## config.mk

```make
export PLATFORM = asap7
export DESIGN_NAME = fetch_pc_gen_flat
export DESIGN_NICKNAME = d
export VERILOG_FILES = /design/src/rtl/fetch_pkg.sv /design/src/rtl/fetch_pc_gen_if.sv /design/src/rtl/fetch_pc_gen_queue.sv /design/src/rtl/fetch_pc_gen.sv /design/src/flat_wrapper.sv
export SDC_FILE = /design/constraint.sdc
export NUM_CORES = 1
export LEC_CHECK = 0
export BUFFER_PORTS_ARGS = -buffer_cell BUFx2_ASAP7_75t_R
export CAP_MARGIN = 20
export CORE_UTILIZATION = 45
export CORNER = BC
export DETAILED_ROUTE_END_ITERATION = 6
export PLACE_DENSITY_LB_ADDON = 0.2
export SLEW_MARGIN = 20
export SYNTH_ARGS = -nofsm -noshare
export SYNTH_HDL_FRONTEND = slang
export SYNTH_HIERARCHICAL = 1
export SYNTH_MINIMUM_KEEP_SIZE = 0
export SYNTH_SLANG_ARGS = --single-unit
```

## constraint.sdc

```tcl
# times in ps, capacitances in fF
create_clock -name clock -period 400 [get_ports clock]
set_clock_uncertainty 15 [all_clocks]
set_input_delay 60 -clock clock [delete_from_list [all_inputs] [get_ports clock]]
set_output_delay 60 -clock clock [all_outputs]
set_load 2 [all_outputs]
```

## src/rtl/fetch_pkg.sv

```systemverilog
// Shared types and constants for the IF-stage next-PC generator and its fetch queue.
package fetch_pkg;

  localparam int XLEN = 32;
  localparam logic [XLEN-1:0] PC_STEP = 32'd4;

  typedef struct packed {
    logic [XLEN-1:0] pc;
    logic            pred_taken;
    logic [XLEN-1:0] pred_pc;
  } fetch_meta_t;

  // Instruction fetch is word-granular; low address bits are always cleared.
  function automatic logic [XLEN-1:0] align_pc(input logic [XLEN-1:0] addr);
    return addr & ~32'd3;
  endfunction

endpackage

```

## src/rtl/fetch_pc_gen_if.sv

```systemverilog
// BHT lookup, IMEM request/response, MEM redirect and decode handshake of the fetch stage.
interface fetch_pc_gen_if;
  import fetch_pkg::*;

  logic [XLEN-1:0] bht_pc;
  logic            bht_valid;
  logic [XLEN-1:0] bht_pred_pc;

  logic            imem_req_valid;
  logic [XLEN-1:0] imem_req_addr;
  logic            imem_req_ready;
  logic            imem_rsp_valid;
  logic [XLEN-1:0] imem_rsp_data;

  logic            redirect;
  logic [XLEN-1:0] redirect_pc;

  logic            if_valid;
  logic            if_ready;
  logic [XLEN-1:0] if_pc;
  logic [XLEN-1:0] if_instr;
  logic            if_pred_taken;
  logic [XLEN-1:0] if_pred_pc;

  modport master (
    output bht_pc, imem_req_valid, imem_req_addr,
    output if_valid, if_pc, if_instr, if_pred_taken, if_pred_pc,
    input  bht_valid, bht_pred_pc, imem_req_ready, imem_rsp_valid, imem_rsp_data,
    input  redirect, redirect_pc, if_ready
  );

  modport slave (
    input  bht_pc, imem_req_valid, imem_req_addr,
    input  if_valid, if_pc, if_instr, if_pred_taken, if_pred_pc,
    output bht_valid, bht_pred_pc, imem_req_ready, imem_rsp_valid, imem_rsp_data,
    output redirect, redirect_pc, if_ready
  );

endinterface

```

## src/rtl/fetch_pc_gen_queue.sv

```systemverilog
// In-order fetch queue: a slot is allocated at issue, filled when IMEM returns, freed at decode.
module fetch_queue
  import fetch_pkg::*;
#(
  parameter int FQ_DEPTH = 2
) (
  input  logic                       clock,
  input  logic                       reset,
  input  logic                       push,
  input  fetch_meta_t                push_meta,
  input  logic                       fill,
  input  logic [XLEN-1:0]            fill_data,
  input  logic                       pop,
  input  logic                       flush,
  output logic                       head_valid,
  output fetch_meta_t                head_meta,
  output logic [XLEN-1:0]            head_instr,
  output logic [$clog2(FQ_DEPTH):0]  filled_cnt
);

  localparam int AW = $clog2(FQ_DEPTH);

  fetch_meta_t         meta_q  [FQ_DEPTH];
  logic [XLEN-1:0]     instr_q [FQ_DEPTH];
  logic [FQ_DEPTH-1:0] dv_q;
  logic [AW:0]         wr_ptr, fill_ptr, rd_ptr;
  logic [AW-1:0]       wr_idx, fill_idx, rd_idx;

  assign wr_idx   = wr_ptr[AW-1:0];
  assign fill_idx = fill_ptr[AW-1:0];
  assign rd_idx   = rd_ptr[AW-1:0];

  assign head_valid = (wr_ptr != rd_ptr) && dv_q[rd_idx];
  assign head_meta  = meta_q[rd_idx];
  assign head_instr = instr_q[rd_idx];
  assign filled_cnt = fill_ptr - rd_ptr;

  // Pointers carry one wrap bit so full and empty are distinguishable.
  always_ff @(posedge clock or negedge reset) begin
    if (!reset) begin
      wr_ptr   <= '0;
      fill_ptr <= '0;
      rd_ptr   <= '0;
      dv_q     <= '0;
    end else if (flush) begin
      wr_ptr   <= '0;
      fill_ptr <= '0;
      rd_ptr   <= '0;
      dv_q     <= '0;
    end else begin
      if (push) begin
        wr_ptr       <= wr_ptr + (AW+1)'(1);
        dv_q[wr_idx] <= 1'b0;
      end
      if (fill) begin
        fill_ptr       <= fill_ptr + (AW+1)'(1);
        dv_q[fill_idx] <= 1'b1;
      end
      if (pop) rd_ptr <= rd_ptr + (AW+1)'(1);
    end
  end

  always_ff @(posedge clock) begin
    if (push) meta_q[wr_idx]    <= push_meta;
    if (fill) instr_q[fill_idx] <= fill_data;
  end

endmodule

```

## src/rtl/fetch_pc_gen.sv

```systemverilog
// IF-stage next-PC generator: zero-bubble BHT prediction, credit-limited IMEM issue,
// redirect flush with stale-response dropping, and in-order hand-off to decode.
module fetch_pc_gen
  import fetch_pkg::*;
#(
  parameter logic [XLEN-1:0] RESET_PC = 32'h0000_0000,
  parameter int              FQ_DEPTH = 2
) (
  input logic            clock,
  input logic            reset,
  fetch_pc_gen_if.master fif
);

  localparam int CW = $clog2(FQ_DEPTH) + 1;

  logic [XLEN-1:0] pc_q;
  logic [CW-1:0]   in_flight_q, drop_cnt_q, filled_cnt, occupancy;
  logic            head_valid, pop, has_credit, req_valid, issue, rsp_fill;
  logic [XLEN-1:0] pred_pc, head_instr;
  fetch_meta_t     push_meta, head_meta;

  // A slot freed by decode this cycle is reusable immediately, sustaining one fetch per cycle.
  assign pop        = head_valid && fif.if_ready;
  assign occupancy  = in_flight_q + filled_cnt - CW'(pop);
  assign has_credit = occupancy < CW'(FQ_DEPTH);
  assign req_valid  = reset && !fif.redirect && has_credit;
  assign issue      = req_valid && fif.imem_req_ready;

  assign pred_pc   = fif.bht_valid ? align_pc(fif.bht_pred_pc) : pc_q + PC_STEP;
  assign push_meta = '{pc: pc_q, pred_taken: fif.bht_valid, pred_pc: pred_pc};

  // Responses to requests issued before a redirect are discarded, including one arriving with it.
  assign rsp_fill = fif.imem_rsp_valid && !fif.redirect && (drop_cnt_q == '0);

  assign fif.bht_pc         = pc_q;
  assign fif.imem_req_addr  = pc_q;
  assign fif.imem_req_valid = req_valid;

  assign fif.if_valid      = head_valid;
  assign fif.if_pc         = head_valid ? head_meta.pc         : '0;
  assign fif.if_instr      = head_valid ? head_instr           : '0;
  assign fif.if_pred_taken = head_valid && head_meta.pred_taken;
  assign fif.if_pred_pc    = head_valid ? head_meta.pred_pc    : '0;

  always_ff @(posedge clock or negedge reset) begin
    if (!reset) begin
      pc_q        <= RESET_PC;
      in_flight_q <= '0;
      drop_cnt_q  <= '0;
    end else begin
      if (fif.redirect)  pc_q <= align_pc(fif.redirect_pc);
      else if (issue)    pc_q <= pred_pc;

      in_flight_q <= in_flight_q + CW'(issue) - CW'(fif.imem_rsp_valid);

      if (fif.redirect)
        drop_cnt_q <= in_flight_q - CW'(fif.imem_rsp_valid);
      else if (fif.imem_rsp_valid && (drop_cnt_q != '0))
        drop_cnt_q <= drop_cnt_q - CW'(1);
    end
  end

  fetch_queue #(.FQ_DEPTH(FQ_DEPTH)) u_queue (
    .clock      (clock),
    .reset      (reset),
    .push       (issue),
    .push_meta  (push_meta),
    .fill       (rsp_fill),
    .fill_data  (fif.imem_rsp_data),
    .pop        (pop),
    .flush      (fif.redirect),
    .head_valid (head_valid),
    .head_meta  (head_meta),
    .head_instr (head_instr),
    .filled_cnt (filled_cnt)
  );

endmodule

```

## src/flat_wrapper.sv

```systemverilog
// flat-port wrapper written by rule: the top's interface ports become plain ports
module fetch_pc_gen_flat import fetch_pkg::*;
#(
  parameter logic [XLEN-1:0] RESET_PC = 32'h0000_0000,
  parameter int              FQ_DEPTH = 2
)
  (clock, reset, fif_bht_pc, fif_imem_req_valid, fif_imem_req_addr, fif_if_valid, fif_if_pc, fif_if_instr, fif_if_pred_taken, fif_if_pred_pc, fif_bht_valid, fif_bht_pred_pc, fif_imem_req_ready, fif_imem_rsp_valid, fif_imem_rsp_data, fif_redirect, fif_redirect_pc, fif_if_ready);
  fetch_pc_gen_if fif_i ();
  input logic clock;
  input logic reset;
  output wire logic [$bits(fif_i.bht_pc)-1:0] fif_bht_pc;
  output wire logic [$bits(fif_i.imem_req_valid)-1:0] fif_imem_req_valid;
  output wire logic [$bits(fif_i.imem_req_addr)-1:0] fif_imem_req_addr;
  output wire logic [$bits(fif_i.if_valid)-1:0] fif_if_valid;
  output wire logic [$bits(fif_i.if_pc)-1:0] fif_if_pc;
  output wire logic [$bits(fif_i.if_instr)-1:0] fif_if_instr;
  output wire logic [$bits(fif_i.if_pred_taken)-1:0] fif_if_pred_taken;
  output wire logic [$bits(fif_i.if_pred_pc)-1:0] fif_if_pred_pc;
  input wire logic [$bits(fif_i.bht_valid)-1:0] fif_bht_valid;
  input wire logic [$bits(fif_i.bht_pred_pc)-1:0] fif_bht_pred_pc;
  input wire logic [$bits(fif_i.imem_req_ready)-1:0] fif_imem_req_ready;
  input wire logic [$bits(fif_i.imem_rsp_valid)-1:0] fif_imem_rsp_valid;
  input wire logic [$bits(fif_i.imem_rsp_data)-1:0] fif_imem_rsp_data;
  input wire logic [$bits(fif_i.redirect)-1:0] fif_redirect;
  input wire logic [$bits(fif_i.redirect_pc)-1:0] fif_redirect_pc;
  input wire logic [$bits(fif_i.if_ready)-1:0] fif_if_ready;
  assign fif_bht_pc = fif_i.bht_pc;
  assign fif_imem_req_valid = fif_i.imem_req_valid;
  assign fif_imem_req_addr = fif_i.imem_req_addr;
  assign fif_if_valid = fif_i.if_valid;
  assign fif_if_pc = fif_i.if_pc;
  assign fif_if_instr = fif_i.if_instr;
  assign fif_if_pred_taken = fif_i.if_pred_taken;
  assign fif_if_pred_pc = fif_i.if_pred_pc;
  assign fif_i.bht_valid = fif_bht_valid;
  assign fif_i.bht_pred_pc = fif_bht_pred_pc;
  assign fif_i.imem_req_ready = fif_imem_req_ready;
  assign fif_i.imem_rsp_valid = fif_imem_rsp_valid;
  assign fif_i.imem_rsp_data = fif_imem_rsp_data;
  assign fif_i.redirect = fif_redirect;
  assign fif_i.redirect_pc = fif_redirect_pc;
  assign fif_i.if_ready = fif_if_ready;
  fetch_pc_gen #(.RESET_PC(RESET_PC), .FQ_DEPTH(FQ_DEPTH)) u_core (.clock(clock), .reset(reset), .fif(fif_i));
endmodule
```

# Word-level counts from Yosys, hierarchy flattened
# Memory sizes are Yosys's and may differ from the RTL's.
# Index checks and enable logic that the tools add are counted.
# W data, S select, Z words.
[word_totals]
mem_count = 2
mem_bits_rw = 194
in_bits = 103
regBits = 44
output_inout_bits = 163
[op_classes]
n_reduce_logical = 18
bitwise_logic = 3
n_lt_le_gt_ge = 6
n_addsub = 11
n_mux = 28
n_eq_ne = 1
[mem_list]
columns = ["memory", "depth", "width", "rd", "rd_clocked_by_memory_dff", "write_ports", "line_no", "text"]
rows = [
  ["u_core.u_queue.meta_q", 2, 65, 1, 0, 1, "fetch_pc_gen_queue.sv:23", "fetch_meta_t meta_q [FQ_DEPTH];"],
  ["u_core.u_queue.instr_q", 2, 32, 1, 0, 1, "fetch_pc_gen_queue.sv:24", "logic [XLEN-1:0] instr_q [FQ_DEPTH];"],
]
[op_table]
columns = ["operator", "n"]
rows = [
  ["$mux W32", 6],
  ["$add A32 B3 Y32 const B", 1],
  ["$mux W2", 12],
  ["$logic_and A1 B1 Y1", 11],
  ["$reduce_bool A2 Y1", 5],
  ["$mux W1", 8],
  ["$add A2 B1 Y2 const B", 3],
  ["$lt A1 B2 Y1 const B", 3],
  ["$sub A2 B1 Y2", 3],
  ["$add A2 B1 Y2", 1],
  ["$add A2 B2 Y2", 1],
  ["$and A2 B2 Y2", 1],
  ["$demux W1 S1", 2],
  ["$ge A1 B1 Y1 const B", 2],
  ["$logic_not A2 Y1", 1],
  ["$lt A2 B2 Y1 const B", 1],
  ["$ne A2 B2 Y1", 1],
  ["$not A2 Y2", 1],
  ["$or A2 B2 Y2", 1],
  ["$sub A2 B1 Y2 const B", 1],
  ["$sub A2 B2 Y2", 1],
  ["$logic_not A1 Y1", 1],
]

# Logic depth before layout (Yosys ltp)
# Gate-level depths: netlist (run 1).
[logic_depth]
depth_word = 13
depth_mapped = 16
mapped_depth_nobuf = 11

# Modules after synthesis
# Netlist (run 1), hierarchy kept.
[modules_own_cells]
columns = ["module", "instances", "area_per_inst_um2", "cells_per_inst"]
rows = [
  ["fetch_queue", 1, 127.458, 996],
  ["fetch_pc_gen", 1, 52.255, 455],
]

# Worst setup path before layout (run 1)
# OpenSTA, ideal clock, no wires.
[synth_path]
kind = "flip-flop to flip-flop"
start = "reg u_core.u_queue.rd_ptr[0]"
end = "mem u_core/u_queue/meta_q[1][54] (netlist bit)"
required_time_ps = 369.8
setup_slack_ps = 20.2
setup_time_ps = 15.2
t_arrival_ps = 349.6
synth_period_minus_slack_ps = 379.8
stages_incl_launch_ff = 16
path_cell_list = "DFFASRHQNx1 -> BUFx3 -> BUFx3 -> AND2x2 -> AOI221x1 -> BUFx2 -> AND2x2 -> NAND3x1 -> AND3x1 -> NOR2x1 -> INVx2 -> BUFx2 -> BUFx3 -> BUFx2 -> AND3x1 -> AO21x1"
[synth_between]
elab_chain_cells = 10
[synth_rtl]
columns = ["element", "line_no", "text"]
rows = [
  ["from (decl)", "fetch_pc_gen_queue.sv:26", "logic [AW:0] wr_ptr, fill_ptr, rd_ptr;"],
  ["from (signal assigned)", "fetch_pc_gen_queue.sv:59", "if (pop) rd_ptr <= rd_ptr + (AW+1)'(1);"],
  ["$mux W1 (not written as such) (2 in a row)", "fetch_pc_gen_queue.sv:33", "assign head_valid = (wr_ptr != rd_ptr) && dv_q[rd_idx];"],
  ["$logic_and A1 B1 Y1 *", "fetch_pc_gen_queue.sv:33", ""],
  ["via fif_if_valid", "flat_wrapper.sv:14", "output wire logic [$bits(fif_i.if_valid)-1:0] fif_if_valid;"],
  ["$logic_and A1 B1 Y1 *", "fetch_pc_gen.sv:23", "assign pop = head_valid && fif.if_ready;"],
  ["via u_core.pop", "fetch_pc_gen.sv:18", "logic head_valid, pop, has_credit, req_valid, issue, rsp_fill;"],
  ["$sub A2 B1 Y2 *", "fetch_pc_gen.sv:24", "assign occupancy = in_flight_q + filled_cnt - CW'(pop);"],
  ["$lt A2 B2 Y1 *", "fetch_pc_gen.sv:25", "assign has_credit = occupancy < CW'(FQ_DEPTH);"],
  ["$logic_and A1 B1 Y1 *", "fetch_pc_gen.sv:26", "assign req_valid = reset && !fif.redirect && has_credit;"],
  ["$logic_and A1 B1 Y1 *", "fetch_pc_gen.sv:27", "assign issue = req_valid && fif.imem_req_ready;"],
  ["via u_core.issue", "fetch_pc_gen.sv:18", ""],
  ["$mux W1 *", "fetch_pc_gen_queue.sv:64", "if (push) meta_q[wr_idx] <= push_meta;"],
  ["$mux W1 (not written as such) *", "fetch_pc_gen_queue.sv:64", ""],
  ["to (decl)", "fetch_pc_gen_queue.sv:23", ""],
]
# The timed path passes the listed nets; every way through them passes the cells marked *. The select of a mux whose other input is x is not followed.

==> results of run 1 <==
-- power by group through the flow --
| stage | Sequential [W] | Clock, W | Combinational (W) |
|---|---|---|---|
| global route | 0.00169 | 0.000818 | 0.00129 |
| CTS | 0.00168 | 0.000790 | 0.00123 |
| global placement | 0.00170 | 0 | 0.00118 |
| floorplan | 0.00169 | 0 | 0.00106 |
| detailed placement | 0.00171 | 0 | 0.00119 |
| finish | 0.00168 | 0.000786 | 0.00123 |
-- final timing paths --
path | cells after the start | end | slack [ps]
hold / removal | 3 | u_core/u_queue/meta_q[0][4] | 4
min in group asynchronous | 3 | u_core/drop_cnt_q[1] | 7
setup reg to reg | 12 | u_core/u_queue/meta_q[0][25] | 24
max in group asynchronous | 3 | u_core/fif.bht_pc[21] | 328
setup / recovery | 5 | fif_if_pc[10] | 7
hold reg to reg | 2 | u_core/u_queue/meta_q[1][46] | 30
-- synth_stat cells, types with 2 or more instances --
master	count	area, um2
NOR3x1	2	0.321
NAND2x1	110	9.62
XNOR2x2	16	2.57
OR5x1	5	0.583
TIEHIx1	2	0.0875
AO32x1	3	0.350
OAI21x1	8	0.933
AND4x1	3	0.306
OR2x2	9	0.787
DFFHQNx1	194	56.6
AOI211x1	2	0.350
BUFx2	93	6.78
AO21x2	3	0.306
AO221x1	3	0.437
BUFx12f	5	1.31
OR4x2	4	0.467
OA211x2	4	0.467
AOI221x1	2	0.408
OA21x2	104	10.6
BUFx3	30	2.62
AOI21x1	7	0.816
INVx1	140	6.12
INVx3	2	0.146
AND2x2	118	10.3
BUFx4f	5	0.583
AND2x4	2	0.292
BUFx6f	4	0.583
DFFASRHQNx1	44	16.7
NOR2x1	105	9.19
XNOR2x1	3	0.525
OR3x1	15	1.31
AO21x1	243	21.3
AND3x1	116	10.1
OR4x1	9	0.919
XOR2x2	4	0.642
AO22x1	26	3.41
-- state kept, by name (all words and copies together) (netlist names) --
register / count
u_core/u_queue/meta_q: 130
u_core/u_queue/instr_q: 64
u_core/fif.bht_pc: 32
u_core/drop_cnt_q: 2
u_core/in_flight_q: 2
u_core/u_queue/dv_q: 2
u_core/u_queue/fill_ptr: 2
u_core/u_queue/rd_ptr: 2
u_core/u_queue/wr_ptr: 2
-- kinds of logic (layout without fill, tap and decap cells) --
group | Yosys count | in the layout
AND/OR/NAND/NOR | 501 | 501
AO/OA/AOI/OAI | 407 | 407
buffers and inverters | 280 | 610
flip-flops | 238 | 238
XOR/XNOR | 23 | 23
other | 2 | 44
-- worst register-to-register path: stages, from the launching register on --
cell	delay, ps
DFFASRHQNx1	59
INVx1	25
AND2x2	21
XNOR2x2	26
XOR2x2	29
AND4x1	24
AND3x1	26
NOR2x1	20
INVx2	22
AND2x4	41
BUFx6f	35
NOR2x1	14
AO21x1	16
-- layout make-up --
type | count | area [um2] | share of cell area (%)
clock buffer | 50 | 7.33 | 3.45
clock inverter | 1 | 0.0729 | 0.0343
inverter | 143 | 6.33 | 2.98
multi-input combinational | 931 | 88.2 | 41.5
sequential | 238 | 73.2 | 34.5
tap | 146 | 4.26 | 2.00
tie | 44 | 1.92 | 0.905
timing repair buffer | 416 | 31.3 | 14.7
-- per-stage QoR --
step / cells / total power [W]
after global placement: 1789 / 0.00289
after floorplan: 1493 / 0.00275
after detailed placement: 1789 / 0.00290
after CTS: 1948 / 0.00369
after global routing: 1969 / 0.00380
final: 1969 / 0.00370
-- repair_timing --
action / CTS / global route
hold endpoints to repair: 103 / 22
hold buffers: 108 / 21
gates resized for setup: 0 / 0
-- metal layers --
metal	up-vias	global-route usage [%]	share of wire, %
M7	-	0	0
M6	0	0	0
M5	0	3.31	4.4
M4	197	3.20	9.0
M3	775	21.7	46
M2	7560	26.3	40
M1	5383	-	-
==> metrics, run 1 <==
outcome=finished clean; Leak Pwr=130 nW; CTS tree=done; Worst-path clk slew=13 ps; Die Ht=22.0 um; Tightest Pin Transition=216 ps; standard cell core area=393 um2; crit path buf inv count=2; Die ar.=483 um2; WHS=4.19 ps; Adder-Cell Fraction of Synth Area=0%; ys flop type=DFFHQNx1; CTS Sinks=238; Simple-Gate Fraction of Synth Area=24.9%; critical path class=reg -> out; post-route cell area=213 um2; HP Start=fif_bht_pred_pc[4]; Initial DRT Pass Iterations=4; vias=13900; highest-count cells in the layout ignoring fill and taps=BUFx2, AO21x1, DFFHQNx1, INVx1, AND2x2; CTS Root Cell=BUFx4; Post-Route WL=4640 um; dpl ws=26.2 ps; CTS H-Tree Depth=1; fillers=2134; RSZ-0062 raised after global routing=no; diodes inserted=0; final worst setup slack=7.15 ps; grt ovf=0; buffers added on ports=261; Avg Inst Size Synth=0.124 um2; Relative slew margins=32.4%; setup_tns=0 ps; Synth Instances=1451; first-pass GRT wire length=6870 um; IO Pins=266; commonest non-fill, non-tap cell in the layout=BUFx2; Pint=0.00260 W; clk buf depth=3; vias in the first global route=12700; Clk pwr share=21.3%; final cycle utilization of the critical path=98.2%; reg-to-reg critical path startpoint=u_core/u_queue/rd_ptr[0]; Logic pwr share=33.3%; CP max stage delay=59 ps; Post-CTS Setup Bufs=0; Slowest cell on crit path=DFFASRHQNx1; sequential share of power=45.4%; Critical Path AT=318 ps; placer congestion estimate=0.601; Yosys cell types=42; Seq cells post-synth=238; Crit path max-delay family=flip-flops; Critical Path Start=u_core/u_queue/rd_ptr[0]; row count=73; Synth Cell Area=180 um2; post-synthesis compound-gate area fraction=22.1%; Area Growth Syn to Fin=18.3%; PD cells=17400 nW/um2; xor/xnor share of the synthesized area=2.08%; Ys Warns=34; DRC errors left=0; DR vias/cell=7.07; Setup Viol. Count Final=0; Max IR drop VDD=0.00382 V; Final nets=1906; Total GRT Usage=11.1%; number of CTS-inserted buffers=29; MaxCap Viol Count=0; final hold violation count=0; fraction of layout cells with a size suffix above 1=40.5%; Setup crit start kind=register; post-detail-place hpwl=3170 um; worst path cell trace=BUFx6f -> NAND2x1 -> OA21x2 -> AND2x2 -> BUFx2; Post-synth ARST share=18.5%; Final Util=54.1%; Worst setup EP type=primary output; largest net degree at the start of global routing=103; worst-path fanout max=102; routed len/inst=2.36 um; combinational family with the most area after synthesis=simple AND/OR/NAND/NOR gates; Skew-Pair Late Insertion Delay=78 ps; Pins Over Slew Limit=0; M4 WL=418 um; hold crit path type=in -> reg; post-synthesis sequential area ratio=40.8%; placed cell area=196 um2; Die X=22.0 um; WL M2=1870 um; Worst EP required=325 ps; Initial DRC Count=274; switch share=29.7%; sw power=0.00110 W; Fmax=2.55 GHz; post-route ant nets=0; initial core utilization=45.8%; routed wl M3=2150 um; Final min period=393 ps
Power figures use the tool's default switching activity.
==> inputs of run 2 (changes only) <==
--- a/config.mk
+++ b/config.mk
@@ -7,10 +7,11 @@
 export LEC_CHECK = 0
 export BUFFER_PORTS_ARGS = -buffer_cell BUFx2_ASAP7_75t_R
 export CAP_MARGIN = 20
-export CORE_UTILIZATION = 45
+export CORE_UTILIZATION = 52
 export CORNER = BC
 export DETAILED_ROUTE_END_ITERATION = 6
 export PLACE_DENSITY_LB_ADDON = 0.2
+export SETUP_SLACK_MARGIN = 50.0
 export SLEW_MARGIN = 20
 export SYNTH_ARGS = -nofsm -noshare
 export SYNTH_HDL_FRONTEND = slang
==> metrics, run 2 (synthesized netlist as in run 1, its figures left out) <==
outcome=finished clean; worst r2r dst=u_core/u_queue/meta_q[1][42]; Final nets=1901 (-0.26%); routed len/inst=2.31 um (-2.1%); post-route cell area=217 um2 (+1.9%); Setup Viol. Count Final=0 (unchanged); hold crit path type=in -> reg; diodes inserted=0 (unchanged); Max IR drop VDD=0.00411 V (+7.5%); crit path buf inv count=4 (+2); Setup crit start kind=register; Pins Over Slew Limit=0 (unchanged); Skew-Pair Late Insertion Delay=75 ps (-2 ps); CTS Root Cell=BUFx4; placed cell area=196 um2 (about the same); grt ovf=0 (unchanged); Leak Pwr=138 nW (+6.3%); worst-path fanout max=44 (-57%); DRC errors left=0 (unchanged); layer with the highest usage=M2; HP Start=fif_bht_pred_pc[12]; Most flops, register=u_core/u_queue/meta_q; setup_tns=0 ps (unchanged); critical path class=reg -> out; Worst-path clk slew=12 ps (about the same); commonest non-fill, non-tap cell in the layout=BUFx2; GR Util M2=28.7% (+2.4 points); Slowest cell on crit path=DFFASRHQNx1; Crit path max-delay family=buffers and inverters; number of CTS-inserted buffers=28 (-3.4%); Final min period=377 ps (-15.8 ps); Initial DRT Pass Iterations=4 (unchanged); worst reg2reg path depth=13 (+1); highest-count cells in the layout ignoring fill and taps=BUFx2, AO21x1, DFFHQNx1, INVx1, AND3x1; worst hold endpoint=u_core/fif.bht_pc[12]; RSZ-0062 raised after global routing=yes; Post-Route WL=4510 um (-2.8%); M4 GRT Util=2.58% (-0.62 points); placer congestion estimate=0.579 (-3.6%); Tightest Pin Transition=186 ps (-30.5 ps); initial core utilization=52.8% (+7.1 points); reg-to-reg critical path startpoint=u_core/u_queue/rd_ptr[0]; CTS H-Tree Depth=1 (unchanged); Fmax=2.65 GHz (+4.2%); fraction of layout cells with a size suffix above 1=42.4% (+1.9 points); Die Ht=20.6 um (-6.3%); MaxCap Viol Count=0 (unchanged); clk buf depth=3 (unchanged); Initial DRC Count=293 (+6.9%); first-pass GRT wire length=6540 um (-4.8%); Critical Path AT=302 ps (-16 ps); PD cells=17000 nW/um2 (-2.0%); Area Growth Syn to Fin=20.6%; CTS Sinks=238 (unchanged); DR vias/cell=7.07 (about the same); Die ar.=424 um2 (-12%); worst path cell trace=BUFx6f -> BUFx3 -> BUFx24 -> NAND2x2 -> OA21x2 -> AND2x4 -> BUFx2; vias in the first global route=12400 (-2.5%); max reg flops=130 (unchanged); standard cell core area=340 um2 (-13%); M3 GRT Util=23.6% (+1.8 points); post-detail-place hpwl=2980 um (-5.9%); Worst EP required=325 ps (about the same); r2r setup slk=52 ps (+28 ps); CTS tree=done; post-route ant nets=0 (unchanged); IO Pins=266 (unchanged); largest net degree at the start of global routing=99 (-3.9%); vias=13800 (-0.70%); worst hold path stage count=4 (+1); CP max stage delay=45 ps (-13 ps); row count=68 (-6.8%); Relative slew margins=41.9% (+9.5 points); Total GRT Usage=11.9% (+0.76 points); buffers added on ports=261 (unchanged); Die X=20.6 um (-6.3%); final hold violation count=0 (unchanged); final cycle utilization of the critical path=94.3% (-3.9 points); Worst setup EP type=primary output
run 2: cell count changes in the layout (fill, tap and decap cells not counted), sizes merged:
cell	previous run	this run
AND2	120	121
INV	144	145
BUF	466	459
run 2: area by class of cell:
type,count,area (um2)
Timing Repair Buffer,411,33.0
Clock inverter,2,0.0875
Tap cell,136,3.97
Fill cell,1839,123
Tie cell,44,1.92
Sequential cell,238,73.2
Inverter,143,6.36
Multi-Input combinational cell,932,91.5
Clock buffer,48,6.60
run 2: power breakdown:
group	switching, W	internal [W]
Clock	0.000322	0.000400
Sequential	0.000242	0.00146
Combinational	0.000551	0.000719
Total	0.00111	0.00258
run 2: worst max-delay path by stage:
stage                                         from                      endpoint  depth (start not counted)
after detailed placement  u_core/u_queue/wr_ptr[0]      u_core/u_queue/wr_ptr[1]                         11
final                     u_core/u_queue/rd_ptr[0]                  fif_if_pc[2]                          7
after global routing      u_core/u_queue/rd_ptr[0]                  fif_if_pc[2]                          7
after global placement    u_core/u_queue/wr_ptr[0]      u_core/u_queue/wr_ptr[1]                         11
after CTS                 u_core/u_queue/rd_ptr[0]            fif_imem_req_valid                          8
after floorplan           u_core/u_queue/rd_ptr[0]  u_core/u_queue/meta_q[0][64]                         15
run 2: through the flow:
stage          hold slack (ps)  instances  total power, W  setup slack (ps)  utilization (%)
5_1_grt                  0.180       1954         0.00379              21.9             63.7
4_1_cts                  0.753       1937         0.00362              43.0             61.9
2_1_floorplan             27.9       1493         0.00275              51.2                -
3_5_place_dp              29.3       1780         0.00289              47.3             57.6
3_3_place_gp              29.3       1780         0.00288              51.0             57.6
6_report                  3.72       1954         0.00369              22.9             63.7
run 2: routing by layer:
layer  part of all wire [%]  wire length [um]
M7                        0                 0
M6                        0                 0
M5                      4.1               185
M4                      8.6               389
M3                       48              2140
M2                       40              1790
run 2: repair_timing:
| item | CTS | global route |
|---|---|---|
| gates cloned | 0 | 6 |
| setup buffers | 4 | 6 |
| hold buffers | 103 | 5 |
| pin swaps | 3 | 42 |
| endpoints found under the setup margin | 101 | 178 |
| endpoints found under the hold margin | 101 | 5 |
| gates resized for setup | 6 | 104 |
run 2: tightest hold or removal path, delay by kind of cell:
family	cells	cell delay [ps]
simple gates	1	7
buf+inv	1	11
compound gates	2	25
==> inputs of run 3 (changes only) <==
--- a/config.mk
+++ b/config.mk
@@ -5,12 +5,13 @@
 export SDC_FILE = /design/constraint.sdc
 export NUM_CORES = 1
 export LEC_CHECK = 0
-export BUFFER_PORTS_ARGS = -buffer_cell BUFx2_ASAP7_75t_R
+export BUFFER_PORTS_ARGS = -buffer_cell BUFx4_ASAP7_75t_R
 export CAP_MARGIN = 20
 export CORE_UTILIZATION = 52
 export CORNER = BC
 export DETAILED_ROUTE_END_ITERATION = 6
 export PLACE_DENSITY_LB_ADDON = 0.2
+export RECOVER_POWER = 50
 export SETUP_SLACK_MARGIN = 50.0
 export SLEW_MARGIN = 20
 export SYNTH_ARGS = -nofsm -noshare
==> metrics, run 3 (synthesized netlist as in run 1, its figures left out) <==
setup_tns=0 ps (unchanged); vias=14000 (+1.7%); DR vias/cell=7.15 (+1.1%); post-route ant nets=0 (unchanged); Post-Route WL=4730 um (+4.9%); Worst EP required=444 ps (+119 ps); Slowest cell on crit path=DFFASRHQNx1; Final nets=1910 (+0.47%); DRC errors left=0 (unchanged); CTS Root Cell=BUFx4; diodes inserted=0 (unchanged); Post-Layout Cell Count=1965 (+0.56%); vias in the first global route=12500 (+0.56%); CTS Sinks=238 (unchanged); M4 WL=497 um (+28%); commonest non-fill, non-tap cell in the layout=AO21x1; Worst-path clk slew=13 ps (about the same); hold crit path type=in -> reg; post-detail-place hpwl=2980 um (-0.12%); row count=68 (unchanged); placer congestion estimate=0.577 (-0.40%); placed insts=1773 (-0.39%); Most flops, register=u_core/u_queue/meta_q; final cycle utilization of the critical path=94.6% (+0.33 points); final hold violation count=0 (unchanged); Area Growth Syn to Fin=28.9%; CTS tree=done; Worst setup EP type=register; standard cell core area=340 um2 (unchanged); critical path class=reg -> reg; Pins Over Slew Limit=0 (unchanged); IO Pins=266 (unchanged); CTS H-Tree Depth=1 (unchanged); max reg flops=130 (unchanged); buffers added on ports=261 (unchanged); Setup Viol. Count Final=0 (unchanged); fillers=1816 (-1.3%); reg-to-reg critical path startpoint=u_core/u_queue/rd_ptr[0]; Fmax=2.64 GHz (-0.35%); largest net degree at the start of global routing=106 (+7.1%); HP Start=fif_redirect_pc[10]; routed len/inst=2.41 um (+4.3%); Final Util=68.1% (+4.4 points); WL M2=1780 um (-0.50%); worst-path fanout max=24 (-45%); Initial DRC Count=301 (+2.7%); Setup crit start kind=register; PD cells=16600 nW/um2 (-2.8%); number of CTS-inserted buffers=28 (unchanged); Critical Path Start=u_core/u_queue/rd_ptr[0]; Max IR drop VDD=0.00426 V (+3.6%); highest-count cells in the layout ignoring fill and taps=AO21x1, BUFx4, DFFHQNx1, INVx1, AND3x1; Die ar.=424 um2 (unchanged); outcome=finished clean; Tightest Pin Transition=229 ps (+43.2 ps); Die Ht=20.6 um (unchanged); Skew-Pair Late Insertion Delay=76 ps (about the same); CP max stage delay=42 ps (-3 ps); Leak Pwr=162 nW (+17%); fraction of layout cells with a size suffix above 1=42.7% (+0.35 points); routed wl M3=2260 um (+5.5%); first-pass GRT wire length=6620 um (+1.2%); worst path cell trace=BUFx2 -> BUFx2 -> BUFx2 -> XOR2x2 -> INVx1 -> OR3x2 -> AND3x2 -> NOR2x1 -> INVx1 -> BUFx2 -> NAND2x2 -> BUFx12f -> AND3x1; Die X=20.6 um (unchanged); Critical Path AT=423 ps (+121 ps); Total GRT Usage=12.0% (+0.080 points); grt ovf=0 (unchanged); clk buf depth=3 (unchanged); Final min period=378 ps (+1.33 ps); initial core utilization=52.8% (unchanged); Relative slew margins=28.4% (-13 points); RSZ-0062 raised after global routing=yes; CP most frequent cell=BUFx2; MaxCap Viol Count=0 (unchanged); Initial DRT Pass Iterations=4 (unchanged)
## run 3: repair_timing
action | 4_1_cts | 5_1_grt
hold endpoints to repair | 79 | 21
pin swaps | 4 | 61
resized for setup | 5 | 207
hold buffers | 73 | 20
cloned | 0 | 16
endpoints found under the setup margin | 141 | 216
setup buffers | 4 | 26
## run 3: routing by layer
layer  global-route usage (%)  share of wire, %  vias up
M7                          0                 0        -
M6                          0                 0        0
M5                       3.30               4.0        0
M4                       3.31                11      181
M3                       23.5                48      977
M2                       28.3                38     7495
M1                          -                 -     5393
## run 3: area by class of cell
type	instances	area, um2	area share (%)
Tie cell	44	1.92	0.831
Clock inverter	3	0.219	0.0944
Timing Repair Buffer	420	45.4	19.6
Tap cell	136	3.97	1.71
Inverter	143	6.28	2.71
Multi-Input combinational cell	932	93.0	40.2
Sequential cell	238	73.2	31.6
Clock buffer	49	7.55	3.26
## run 3: worst max-delay path: cells and delay by family (launching register included)
| kind | cells | cell delay [ps] |
|---|---|---|
| simple gates | 5 | 120 |
| flops | 1 | 42 |
| xor+xnor | 1 | 24 |
| buf+inv | 7 | 147 |
## run 3: metrics by stage
stage	total power, W	worst slack (ps)	hold slack, ps	area [um2]
2_1_floorplan	0.00275	51.2	27.9	182
3_3_place_gp	0.00291	42.0	29.4	203
3_5_place_dp	0.00293	41.7	29.4	203
4_1_cts	0.00374	39.8	0.0405	216
5_1_grt	0.00394	16.1	0.531	232
6_report	0.00384	21.6	4.12	232
## run 3: worst paths after layout
kind	endpoint	slack (ps)	cells after the start
min reg2reg	u_core/u_queue/meta_q[1][32]	30	2
max in group asynchronous	u_core/fif.bht_pc[20]	300	3
min in group asynchronous	u_core/drop_cnt_q[0]	19	3
min	u_core/fif.bht_pc[10]	4	3
max	u_core/u_queue/wr_ptr[0]	22	13
max reg2reg	u_core/u_queue/wr_ptr[0]	22	13
## run 3: power breakdown
| group | internal [W] | switching, W | total [W] |
|---|---|---|---|
| Sequential | 0.00146 | 0.000243 | 0.00170 |
| Clock | 0.000474 | 0.000341 | 0.000815 |
| Combinational | 0.000758 | 0.000562 | 0.00132 |
| Total | 0.00269 | 0.00115 | 0.00384 |
